--- src/rtl/display_pkg.sv ---
// Shared types and active-low segment patterns ({g,f,e,d,c,b,a}) for the display scanner.
package display_pkg;

  typedef enum logic [1:0] {
    IDLE  = 2'd0,
    BLANK = 2'd1,
    SHOW  = 2'd2
  } state_t;

  localparam logic [6:0] SEG_OFF = 7'h7F;

  localparam logic [6:0] SEG_0 = 7'b1000000;
  localparam logic [6:0] SEG_1 = 7'b1111001;
  localparam logic [6:0] SEG_2 = 7'b0100100;
  localparam logic [6:0] SEG_3 = 7'b0110000;
  localparam logic [6:0] SEG_4 = 7'b0011001;
  localparam logic [6:0] SEG_5 = 7'b0010010;
  localparam logic [6:0] SEG_6 = 7'b0000010;
  localparam logic [6:0] SEG_7 = 7'b1111000;
  localparam logic [6:0] SEG_8 = 7'b0000000;
  localparam logic [6:0] SEG_9 = 7'b0010000;
  localparam logic [6:0] SEG_A = 7'b0001000;
  localparam logic [6:0] SEG_B = 7'b0000011;
  localparam logic [6:0] SEG_C = 7'b1000110;
  localparam logic [6:0] SEG_D = 7'b0100001;
  localparam logic [6:0] SEG_E = 7'b0000110;
  localparam logic [6:0] SEG_F = 7'b0001110;

endpackage

--- src/rtl/display_scanner_hex_to_7seg.sv ---
// Combinational hex nibble to active-low 7-segment decoder.
module hex_to_7seg
  import display_pkg::*;
(
  input  logic [3:0] nibble,
  output logic [6:0] seg
);

  always_comb begin
    seg = SEG_OFF;
    case (nibble)
      4'h0: seg = SEG_0;
      4'h1: seg = SEG_1;
      4'h2: seg = SEG_2;
      4'h3: seg = SEG_3;
      4'h4: seg = SEG_4;
      4'h5: seg = SEG_5;
      4'h6: seg = SEG_6;
      4'h7: seg = SEG_7;
      4'h8: seg = SEG_8;
      4'h9: seg = SEG_9;
      4'hA: seg = SEG_A;
      4'hB: seg = SEG_B;
      4'hC: seg = SEG_C;
      4'hD: seg = SEG_D;
      4'hE: seg = SEG_E;
      4'hF: seg = SEG_F;
      default: seg = SEG_OFF;
    endcase
  end

endmodule

--- src/rtl/display_scanner.sv ---
// Multiplexed common-anode 7-segment scanner stepped by a divider tap.
// Optional macro DISPLAY_LEADING_ZERO_BLANK_EN blanks leading-zero digits.
//   state | meaning
//   IDLE  | after reset, outputs off, waiting for first tick
//   BLANK | all anodes off while the counter runs down
//   SHOW  | digit idx driven until the next tick
module display_scanner #(
  parameter int DIGITS       = 4,
  parameter int BLANK_CYCLES = 16
) (
  input  logic                  clock_in,
  input  logic                  reset_n,
  input  logic                  scan_tap,
  input  logic [4*DIGITS-1:0]   value_in,
  input  logic [DIGITS-1:0]     dp_in,
  output logic [DIGITS-1:0]     anode_n,
  output logic [6:0]            segment_n,
  output logic                  dp_n
);
  import display_pkg::*;

  localparam int IW = $clog2(DIGITS);
  localparam int CW = (BLANK_CYCLES > 1) ? $clog2(BLANK_CYCLES) : 1;
  localparam logic [IW-1:0] LAST   = IW'(DIGITS - 1);
  localparam logic [CW-1:0] RELOAD = CW'(BLANK_CYCLES - 1);

  logic s1, s2, s3, tick;
  state_t state_q, state_d;
  logic [CW-1:0] cnt_q, cnt_d;
  logic [IW-1:0] idx_q, idx_d;
  logic capture;
  logic [DIGITS-1:0][3:0] shadow;
  logic [DIGITS-1:0] shadow_dp;
  logic [6:0] seg_dec;
  logic lz_blank;

  assign tick = s2 & ~s3;

  always_ff @(posedge clock_in) begin
    if (!reset_n) begin
      s1 <= 1'b0;
      s2 <= 1'b0;
      s3 <= 1'b0;
    end else begin
      s1 <= scan_tap;
      s2 <= s1;
      s3 <= s2;
    end
  end

  always_comb begin
    state_d = state_q;
    cnt_d   = cnt_q;
    idx_d   = idx_q;
    capture = 1'b0;
    if (tick) begin
      state_d = BLANK;
      cnt_d   = RELOAD;
      idx_d   = (idx_q == LAST) ? '0 : idx_q + 1'b1;
      capture = (idx_q == LAST);
    end else begin
      case (state_q)
        BLANK: begin
          if (cnt_q == '0) state_d = SHOW;
          else             cnt_d   = cnt_q - 1'b1;
        end
        default: ;
      endcase
    end
  end

  hex_to_7seg u_dec (
    .nibble(shadow[idx_q]),
    .seg   (seg_dec)
  );

`ifdef DISPLAY_LEADING_ZERO_BLANK_EN
  logic upper_zero;
  // Digit i is blank when it and every more-significant nibble are zero; digit 0 never is.
  always_comb begin
    lz_blank   = 1'b0;
    upper_zero = 1'b1;
    for (int i = DIGITS - 1; i > 0; i--) begin
      upper_zero = upper_zero & (shadow[i] == 4'h0);
      if (idx_q == IW'(i)) lz_blank = upper_zero;
    end
  end
`else
  assign lz_blank = 1'b0;
`endif

  always_ff @(posedge clock_in) begin
    if (!reset_n) begin
      state_q   <= IDLE;
      cnt_q     <= '0;
      idx_q     <= LAST;
      shadow    <= '0;
      shadow_dp <= '0;
      anode_n   <= '1;
      segment_n <= SEG_OFF;
      dp_n      <= 1'b1;
    end else begin
      state_q <= state_d;
      cnt_q   <= cnt_d;
      idx_q   <= idx_d;
      if (capture) begin
        shadow    <= value_in;
        shadow_dp <= dp_in;
      end
      // Outputs follow the next state so SHOW is visible on the edge it is entered.
      if (state_d == SHOW) begin
        anode_n   <= ~(DIGITS'(1) << idx_q);
        segment_n <= lz_blank ? SEG_OFF : seg_dec;
        dp_n      <= ~shadow_dp[idx_q];
      end else begin
        anode_n   <= '1;
        segment_n <= SEG_OFF;
        dp_n      <= 1'b1;
      end
    end
  end

endmodule

--- config.mk ---
export PLATFORM = asap7
export DESIGN_NAME = display_scanner
export DESIGN_NICKNAME = d
export VERILOG_FILES = /design/src/rtl/display_pkg.sv /design/src/rtl/display_scanner_hex_to_7seg.sv /design/src/rtl/display_scanner.sv
export SDC_FILE = /design/constraint.sdc
export NUM_CORES = 1
export LEC_CHECK = 0
export BUFFER_PORTS_ARGS = -buffer_cell BUFx4_ASAP7_75t_R
export CAP_MARGIN = 0
export CELL_PAD_IN_SITES_DETAIL_PLACEMENT = 1
export CELL_PAD_IN_SITES_GLOBAL_PLACEMENT = 2
export CORE_ASPECT_RATIO = 0.7
export CORE_MARGIN = 1
export CORE_UTILIZATION = 37
export CORNER = BC
export CTS_BUF_LIST = BUFx8_ASAP7_75t_R BUFx16f_ASAP7_75t_R
export DETAILED_ROUTE_END_ITERATION = 7
export GPL_TIMING_DRIVEN = 0
export PLACE_DENSITY_LB_ADDON = 0.15
export SYNTH_ARGS = -nofsm -noshare
export SYNTH_HDL_FRONTEND = slang
export SYNTH_HIERARCHICAL = 1
export SYNTH_MINIMUM_KEEP_SIZE = 0
export SYNTH_SLANG_ARGS = --single-unit
--- constraint.sdc ---
# times in ps, capacitances in fF
create_clock -name clock_in -period 280 [get_ports clock_in]
set_input_delay 0 -clock clock_in [delete_from_list [all_inputs] [get_ports clock_in]]
set_output_delay 0 -clock clock_in [all_outputs]
set_load 3 [all_outputs]
==> summary.md, run 1 <==
| Metric | Value |
|---|---|
| Status | complete, but fails checks |
| Failing checks | hold timing |
| Fin. max-slew vios | 0 |
| Die area | 118.3 um2 |
| Fmax | 4099 MHz |
| Largest family of logic cells by synthesized area | compound AO/OA/AOI/OAI gates |
| Final setup fails | 0 |
| IO Pins | 35 |
| Ys flop type | DFFHQNx1 |
| Crit-path cells | BUFx2, BUFx2, NAND2x1, OA211x2, AO21x1, BUFx6f, INVx3, AND3x1, AO21x1, AO21x1, OR2x4 |
| Vias per Instance | approximately 5.7 |
| Rows | 27 |
| Hold Slack | -0.1736 ps |
| Top post-synthesis cells by area | DFFHQNx1 (43%), OA211x2 (10%), NAND2x1 (8.8%) |
| Worst path slowest cell | DFFHQNx1 |
| Seq/Total Area, Yosys | 43.26% |
| CP Capture Type | register |
| Complex-gate fraction of the synthesized area | between 20% and 30% |
| Overflow after GRT | 0 |
| Critical path required time | about 310 ps |
| Area grow syn2layout | 30.28% |
| ANT cells | 0 |
| Multi-input logic area | ~14 um2 |
| Largest net degree at the start of global routing | 13 |
| Filler cells | between 500 and 600 |
| RSZ-0062 raised after global routing | false |
| Core Area | about 77 um2 |
| Drt first-iter violations | 50 |
| Post-synth ARST share | 0% |
| Die W | ~13 um |
| Die Span Y | approximately 9.4 um |
| Final HPWL DP | ~390 um |
| Xor and xnor area share after synthesis | 1.107% |
| Yosys warning count | 33 |
| Postcts setup bufs | 0 |
| Routed Antenna Nets | 0 |
| Cells on worst reg2reg path | 11 |
| Cell count after synthesis | around 220 |
| Clock Skews | about 2.6 ps |
| Register area | between 10 and 15 um2 |
| Root Driver | BUFx8 |
| Adder-Cell Fraction of Synth Area | less than 1% |
| Worst skew pair latency | about 37 ps |
| Crit path buf inv count | 4 |
| Peak supply drop | roughly 4 mV |
| Max incr delay on CP | between 30 and 40 ps |
| R2R Setup Slk | about 36 ps |
| Slew headroom | 80.35% |
| #FFs+latches synth | 43 |
| Hold Violations, Final | 1 |
| Share of layout cells above drive strength 1 | 51.51% |
| Vias in the first global route | around 2100 |
| Fin nets | around 320 |
| Hold Path End | cnt_q[3] |
| Cell repeated most along the worst path | AO21x1 |
| Critical R2R Capture | segment_n[6] |
| Max-Cap Viols | 0 |
| Critical Path AT | 273 ps |
| Post-synth top cells | DFFHQNx1 (43), INVx1 (30), NAND2x1 (29) |
| Setup crit start kind | register |
| Final setup TNS | 0 ps |
| Kind of critical path | register to register |
| Pleak | 27.05 nW |
| CTS max path bufs | 2 |
| Netlist Area Pre-Place | 28.99 um2 |
| Top-count cell post-synth | DFFHQNx1 |
| Final worst-path cycle share | roughly 87% |
| WHS Path Cells | 3 |
| Hold Crit Start | reset_n |
| Number of clock sinks | 43 |
| Synthesized area per cell | between 0.1 and 0.15 um2 |
| Pre-antenna DRT Iters | 4 |
| Top cell type by total area after synthesis | DFFHQNx1 |
| Number of buffers inserted by port buffering | 34 |
| Hold Crit Class | input pin to register |
| Post-Route WL | between 500 and 600 um |
| Resized Gates After CTS | 0 |
| Slew @ Worst Pin | ~63 ps |
| Min cycle time layout | about 240 ps |
| DR DRC count | 0 |
| First-pass GRT wire length | slightly above 900 um |
| Synth unique cells | 35 |
| R2R Path Start | idx_q[0] |
| Simple-gate area share of the yosys netlist | 22.38% |
| CTS HTree Levels | 2 |
| CP delay by family, top | buffers and inverters |
| Total track usage | 5.988% |
| TritonCTS Buffers | 5 |
| Initial Util | 37.76% |
| Synth top area share | between 40 and 50% |
| CTS tree | built |
| PD cells | approximately 15000 nW/um2 |
| Crit Path Max Fanout | 10 |
| Clk slew on worst S/H paths | ~13 ps |
| DR vias | 2013 |
| GPL Wtd Cong | ~0.54 |
| Syn nets | ~250 |
| WL/cell | roughly 1.6 um |
## worst max path at each step
stage	startpoint	end	slack, ps	depth (start not counted)
finish	idx_q[0]	segment_n[6]	36	11
global route	idx_q[0]	segment_n[6]	25	11
global placement	idx_q[0]	segment_n[6]	32	11
floorplan	idx_q[0]	segment_n[0]	47	10
detailed placement	idx_q[0]	segment_n[6]	31	11
CTS	idx_q[0]	segment_n[6]	35	11
## through the flow
step	std cells	worst slack [ps]	area, um2	utilization, %	power [mW]
2_1_floorplan	222	46.86	28.99	-	0.3496
3_3_place_gp	310	31.54	34.03	44.33	0.3721
3_5_place_dp	310	30.96	34.03	44.33	0.3724
4_1_cts	349	34.80	37.47	48.81	0.5522
5_1_grt	353	25.12	37.76	49.19	0.5652
6_report	353	36.06	37.76	49.19	0.5506
## flip-flops by register name, summed over array words and instances, names as in the netlist
| register | count |
|---|---|
| state_q | 2 |
| s3 | 1 |
| segment_n | 7 |
| shadow | 16 |
| s2 | 1 |
| shadow_dp | 4 |
| cnt_q | 4 |
| anode_n | 4 |
| dp_n | 1 |
| s1 | 1 |
| idx_q | 2 |
## power by group
part,switching (mW),internal [mW],total (mW)
clock,0.0770,0.0981,0.175
sequential,0.00759,0.247,0.255
combinational,0.0517,0.0692,0.121
## logic make-up after synthesis
group / Yosys count
flip-flops: 43
AND/OR/NAND/NOR: 67
AO/OA/AOI/OAI: 62
XOR/XNOR: 2
buffers and inverters: 47
adder cells (fa/ha/maj): 1
## tightest hold or removal path: stages
cell	delay, ps
BUFx4	20
INVx1	18
AOI21x1	9
## layer usage
layer  share of wire (%)  wire length (um)  up-vias  global-route usage, %
M7                     0                 0        -                      0
M6                     0                 0        0                      0
M5                   3.5                19        0                  2.175
M4                   5.6                31       18                  2.051
M3                    43               234       63                  10.66
M2                    48               264     1045                  14.41
M1                     -                 -      887                      -
## cell type report
cell class | count | area share, %
Multi-Input combinational cell | 132 | 36.06
Sequential cell | 43 | 33.20
Timing Repair Buffer | 70 | 16.14
Tap cell | 54 | 4.170
Inverter | 33 | 4.131
Buffer | 14 | 3.359
Clock buffer | 6 | 2.780
Clock inverter | 1 | 0.1544
## layout by cell type, fill, tap and decap left out, types with 2 or more instances in the layout
master / instances
AND2x2: 6
AND3x1: 4
AND4x2: 2
AO21x1: 19
AO22x1: 2
AOI21x1: 3
BUFx2: 45
BUFx3: 2
BUFx4: 34
BUFx6f: 3
BUFx8: 6
DFFHQNx1: 43
INVx1: 30
INVx2: 2
NAND2x1: 29
NOR2x1: 2
OA211x2: 26
OA21x2: 3
OAI21x1: 6
OR2x2: 5
OR2x4: 7
OR3x1: 2
OR3x2: 2
OR3x4: 2
XNOR2x2: 2
## repair_timing
action / CTS / global route
hold buffers: 32 / 4
setup endpoints to repair: 0 / 0
endpoints found under the hold margin: 21 / 4
(Power assumes the default switching activity.)
==> inputs of run 2 (changes only) <==
Settings changed: GPL_TIMING_DRIVEN 0 to 1.
==> summary.md, run 2 (same netlist as run 1, synthesis figures left out) <==
| Metric | Value |
|---|---|
| Postcts setup bufs | 0 (unchanged) |
| RSZ-0062 raised after global routing | false |
| Most common cell after layout, fill and taps aside | DFFHQNx1 |
| DR vias | 2024 (+0.55%) |
| Design area | 37.11 um2 (-1.7%) |
| PD cells | 14440 nW/um2 (-0.96%) |
| Final worst-path cycle share | 83.10% (-4.0 points) |
| Rows | 27 (unchanged) |
| Max-Cap Viols | 0 (unchanged) |
| Fin. max-slew vios | 0 (unchanged) |
| # hold bufs at CTS | 34 (+6.3%) |
| Hold Crit Class | input pin to register |
| CP Capture Type | register |
| Vias in the first global route | 2013 (-3.1%) |
| Initial Util | 37.76% (unchanged) |
| Hold Violations, Final | 0 (-1) |
| Die W | 12.58 um (unchanged) |
| Final setup TNS | 0 ps (unchanged) |
| Min cycle time layout | 232.7 ps (-11.25 ps) |
| Largest net degree at the start of global routing | 28 (+15) |
| Peak supply drop | 4.434 mV (+11%) |
| ANT cells | 0 (unchanged) |
| Drt first-iter violations | 31 (-38%) |
| Total track usage | 5.894% (-0.093 points) |
| Resized Gates After CTS | 0 (unchanged) |
| Die area | 118.3 um2 (unchanged) |
| Number of buffers inserted by port buffering | 34 (unchanged) |
| Kind of critical path | register to register |
| TritonCTS Buffers | 5 (unchanged) |
| Crit Path Max Fanout | 12 (+2) |
| WL/cell | 1.546 um (-0.78%) |
| Vias per Instance | 5.816 (+2.0%) |
| Setup ws final | 47.31 ps (+11.25 ps) |
| Area grow syn2layout | 28.02% |
| Core Area | 76.76 um2 (unchanged) |
| Slew headroom | 79.97% (-0.38 points) |
| Largest regs | shadow (16), segment_n (7) |
| Top reg by flops | shadow |
| Share of layout cells above drive strength 1 | 50.34% (-1.2 points) |
| Critical path required time | 314 ps (+5 ps) |
| Routed Antenna Nets | 0 (unchanged) |
| Fmax | 4298 MHz (+4.8%) |
| Pleak | 26.16 nW (-3.3%) |
| DR DRC count | 0 (unchanged) |
| GPL Wtd Cong | 0.5655 (+4.6%) |
| Status | completed |
| Overflow after GRT | 0 (unchanged) |
| Root Driver | BUFx8 |
| Commonest non-fill, non-tap cells in the layout | DFFHQNx1 (43), BUFx2 (39), BUFx4 (34) |
| Slew @ Worst Pin | 64.10 ps (+1.229 ps) |
| First-pass GRT wire length | 914 um (-1.3%) |
| Number of clock sinks | 43 (unchanged) |
| Final setup fails | 0 (unchanged) |
| Fin nets | 316 (-1.9%) |
| Clock Skews | 2.290 ps (-0.3438 ps) |
| CTS tree | built |
| Max FFs per register | 16 (unchanged) |
| Setup crit start kind | register |
| CTS HTree Levels | 2 (unchanged) |
| Pre-antenna DRT Iters | 2 (-2) |
| CTS max path bufs | 2 (unchanged) |
| Worst skew pair latency | 37 ps (about the same) |
| Die Span Y | 9.405 um (unchanged) |
| Clk slew on worst S/H paths | 13 ps (about the same) |
| Critical Path AT | 267 ps (-7 ps) |
| Setup WS pre-CTS | 46.47 ps (+15.51 ps) |
| Final HPWL DP | 368.9 um (-4.7%) |
| Area after DPL | 33.20 um2 (-2.4%) |
| IO Pins | 35 (unchanged) |
| Post-Route WL | 538 um (-2.2%) |
-- run 2: cell types whose count changed in the layout (fill, tap and decap cells not counted), sizes merged --
cell	delta
BUF	-7
INV	+2
-- run 2: final cells by class --
type,count,area [um2]
Clock buffer,5,0.8748
Fill cell,514,39.66
Sequential cell,43,12.54
Multi-Input combinational cell,132,13.62
Tap cell,54,1.575
Clock inverter,3,0.1895
Inverter,33,1.560
Timing Repair Buffer,78,6.751
-- run 2: metal layers --
metal | routed length (um) | up-vias | global-route usage (%)
M1 | - | 876 | -
M2 | 255 | 1050 | 14.05
M3 | 230 | 77 | 10.82
M4 | 32 | 21 | 2.051
M5 | 20 | 0 | 1.854
M6 | 0 | 0 | 0
M7 | 0 | - | 0
-- run 2: path summary, 6_finish.rpt --
check | from | endpoint | slack (ps) | cells past startpoint
worst max-delay path | idx_q[0] | segment_n[0] | 47 | 8
worst min-delay path | dp_in[1] | shadow_dp[1] | 0.5 | 3
worst max register to register | idx_q[0] | segment_n[0] | 47 | 8
worst min register to register | s1 | s2 | 34 | 1
-- run 2: stage by stage --
stage          hold slack [ps]  util (%)  power (mW)  instances
6_report                0.5215     48.34      0.5359        348
5_1_grt                 0.2430     48.34      0.5531        348
4_1_cts                0.02372     47.86      0.5382        343
3_5_place_dp             19.68     43.25      0.3662        301
3_3_place_gp             19.73     43.25      0.3669        301
2_1_floorplan            2.153         -      0.3496        222
-- run 2: worst max-delay path, stage by stage (launching register included) --
cell      delay (ps)
DFFHQNx1          43
BUFx3             24
NAND2x1            7
OA211x2           25
AO21x1            37
AND2x2            28
AO32x1            23
AO21x2            18
OR2x4             21
-- run 2: power breakdown --
group / total [mW] / internal (mW) / switching (mW) / leakage [nW]
Clock: 0.165 / 0.0855 / 0.0797 / 0.875
Sequential: 0.255 / 0.247 / 0.00795 / 6.50
Combinational: 0.116 / 0.0654 / 0.0505 / 18.8
==> inputs of run 3 (changes only) <==
Settings changed: CORE_UTILIZATION 37 to 33.
Clock period 280 ps to 190 ps, I/O delays scaled along.
==> summary.md, run 3 (same netlist as run 1, synthesis figures left out) <==
| Metric | Value |
|---|---|
| Clk slew on worst S/H paths | 13 ps (about the same) |
| WHS Path Cells | 3 (unchanged) |
| IO Pins | 35 (unchanged) |
| Switching part of the total | 24.25% (-1.5 points) |
| Hold Slack | 0.5790 ps (+0.05751 ps) |
| Share of layout cells above drive strength 1 | 57.93% (+7.6 points) |
| Pre-antenna DRT Iters | 3 (+1) |
| Initial Util | 34.47% (-3.3 points) |
| Hold Violations, Final | 0 (unchanged) |
| Sequential power share | 43.4% (-4.1 points) |
| Cells on worst reg2reg path | 9 (+1) |
| Fmax | 4787 MHz (+11%) |
| Slew @ Worst Pin | 45.53 ps (-18.57 ps) |
| Most common cell after layout, fill and taps aside | DFFHQNx1 |
| Critical Path AT | 242 ps (-25 ps) |
| Die Span Y | 9.841 um (+4.6%) |
| Net switching power | 0.2096 mW (+52%) |
| Filler cells | 570 (+11%) |
| ANT cells | 0 (unchanged) |
| Hold Crit Class | input pin to register |
| Final worst-path cycle share | 110.0% (+27 points) |
| Root Driver | BUFx8 |
| Clk network pwr share | 32.7% (+1.9 points) |
| Die W | 13.20 um (+5.0%) |
| Comb pwr share | 24.0% (+2.4 points) |
| Number of clock sinks | 43 (unchanged) |
| Routed Antenna Nets | 0 (unchanged) |
| Peak supply drop | 9.055 mV (+100%) |
| First-pass GRT wire length | 963 um (+5.4%) |
| Total track usage | 5.616% (-0.28 points) |
| Status | complete, but fails checks |
| Worst skew pair latency | 37 ps (about the same) |
| Min cycle time layout | 208.9 ps (-23.77 ps) |
| Overflow after GRT | 0 (unchanged) |
| GPL Wtd Cong | 0.5027 (-11%) |
| Setup WS pre-CTS | -32.19 ps (-78.66 ps) |
| Crit-path cells | BUFx6f, NAND2x2, OA211x2, AO21x2, BUFx3, NAND2x1, INVx1, AO221x1, OR2x6 |
| PD cells | 21040 nW/um2 (+46%) |
| DR DRC count | 0 (unchanged) |
| WL/cell | 1.424 um (-7.9%) |
| Number of buffers inserted by port buffering | 34 (unchanged) |
| Crit Path Max Fanout | 10 (-2) |
| Failing checks | setup timing |
| CTS max path bufs | 2 (unchanged) |
| Area grow syn2layout | 41.70% |
| Top reg by flops | shadow |
| Post-Route WL | 547 um (+1.7%) |
| Crit path buf inv count | 3 (+2) |
| Max incr delay on CP | 45 ps (+2 ps) |
| Final setup fails | 7 (+7) |
| Clock Skews | 2.154 ps (-0.1357 ps) |
| Vias in the first global route | 2236 (+11%) |
| CP delay by family, top | compound AO/OA/AOI/OAI gates |
| Setup ws final | -18.92 ps (-66.23 ps) |
| TritonCTS Buffers | 5 (unchanged) |
| Fin. max-slew vios | 0 (unchanged) |
| Rows | 28 (+3.7%) |
| Critical path required time | 223 ps (-91 ps) |
| Die area | 129.9 um2 (+9.8%) |
| Critical path depth in cells | 9 (+1) |
| Slew headroom | 85.77% (+5.8 points) |
| Vias per Instance | 5.672 (-2.5%) |
| Max FFs per register | 16 (unchanged) |
| RSZ-0062 raised after global routing | true |
| Setup crit start kind | register |
| Final HPWL DP | 384.9 um (+4.3%) |
| Area after DPL | 36.39 um2 (+9.6%) |
| P_int | 0.6546 mW (+65%) |
| Fin nets | 350 (+11%) |
| Core Area | 84.10 um2 (+9.6%) |
| DR vias | 2178 (+7.6%) |
| Max-Cap Viols | 0 (unchanged) |
| CP Capture Type | register |
| Worst path slowest cell | DFFHQNx1 |
| Drt first-iter violations | 19 (-39%) |
| R2R Setup Slk | -19 ps (-66 ps) |
| Pleak | 31.40 nW (+20%) |
| Largest regs | shadow (16), segment_n (7) |
| Kind of critical path | register to register |
| Design area | 41.07 um2 (+11%) |
| Commonest non-fill, non-tap cells in the layout | DFFHQNx1 (43), BUFx2 (41), BUFx4 (34), BUFx3 (34), INVx1 (29) |
| Largest net degree at the start of global routing | 28 (unchanged) |
| CTS tree | built |
| CTS HTree Levels | 2 (unchanged) |
## run 3: cell count changes in the layout (fill, tap and decap cells not counted), sizes merged
cell / before / now
BUF: 83 / 119
INV: 36 / 34
## run 3: final timing paths
kind / endpoint / from
max: segment_n[1] / idx_q[0]
min: shadow[14] / value_in[14]
max reg2reg: segment_n[1] / idx_q[0]
min reg2reg: s2 / s1
## run 3: worst register-to-register path, stage by stage (launching register included)
cell and delay, ps:
DFFHQNx1 45, BUFx6f 20, NAND2x2 7, OA211x2 25, AO21x2 29, BUFx3 20
NAND2x1 10, INVx1 8, AO221x1 24, OR2x6 18
## run 3: final cells by class
class                      count  area [um2]  share of cell area [%]
sequential                    43       12.54                   30.53
multi-input combinational    132       14.16                   34.47
clock buffer                   7       1.225                   2.982
timing repair buffer         112       9.871                   24.03
clock inverter                 1     0.04374                  0.1065
tap                           56       1.633                   3.976
inverter                      33       1.604                   3.905
## run 3: timing repair
item	in CTS	in global routing
endpoints found under the setup margin	7	7
gates resized for setup	7	1
endpoints found under the hold margin	26	1
setup buffers	1	1
hold buffers	40	1
pin swaps	2	0
## run 3: stage by stage
step / setup TNS (ps) / power [mW] / cells / utilization [%]
floorplan: -141.3 / 0.5229 / 222 / -
global placement: -184.6 / 0.5703 / 333 / 43.27
detailed placement: -198.3 / 0.5705 / 333 / 43.27
CTS: -104.1 / 0.8687 / 382 / 48.63
global route: -135.4 / 0.8881 / 384 / 48.84
finish: -110.3 / 0.8642 / 384 / 48.84
## run 3: layer usage
layer | GRT usage [%] | wire (um)
M7 | 0 | 0
M5 | 1.931 | 21
M2 | 12.99 | 251
M6 | 0 | 0
M3 | 10.17 | 241
M4 | 2.420 | 32
## run 3: power by group through the flow
stage / Combinational, mW / Sequential [mW] / Clock (mW)
2_1_floorplan: 0.137 / 0.385 / 0
3_3_place_gp: 0.184 / 0.386 / 0
3_5_place_dp: 0.185 / 0.386 / 0
4_1_cts: 0.207 / 0.375 / 0.287
5_1_grt: 0.217 / 0.376 / 0.296
6_report: 0.207 / 0.375 / 0.282
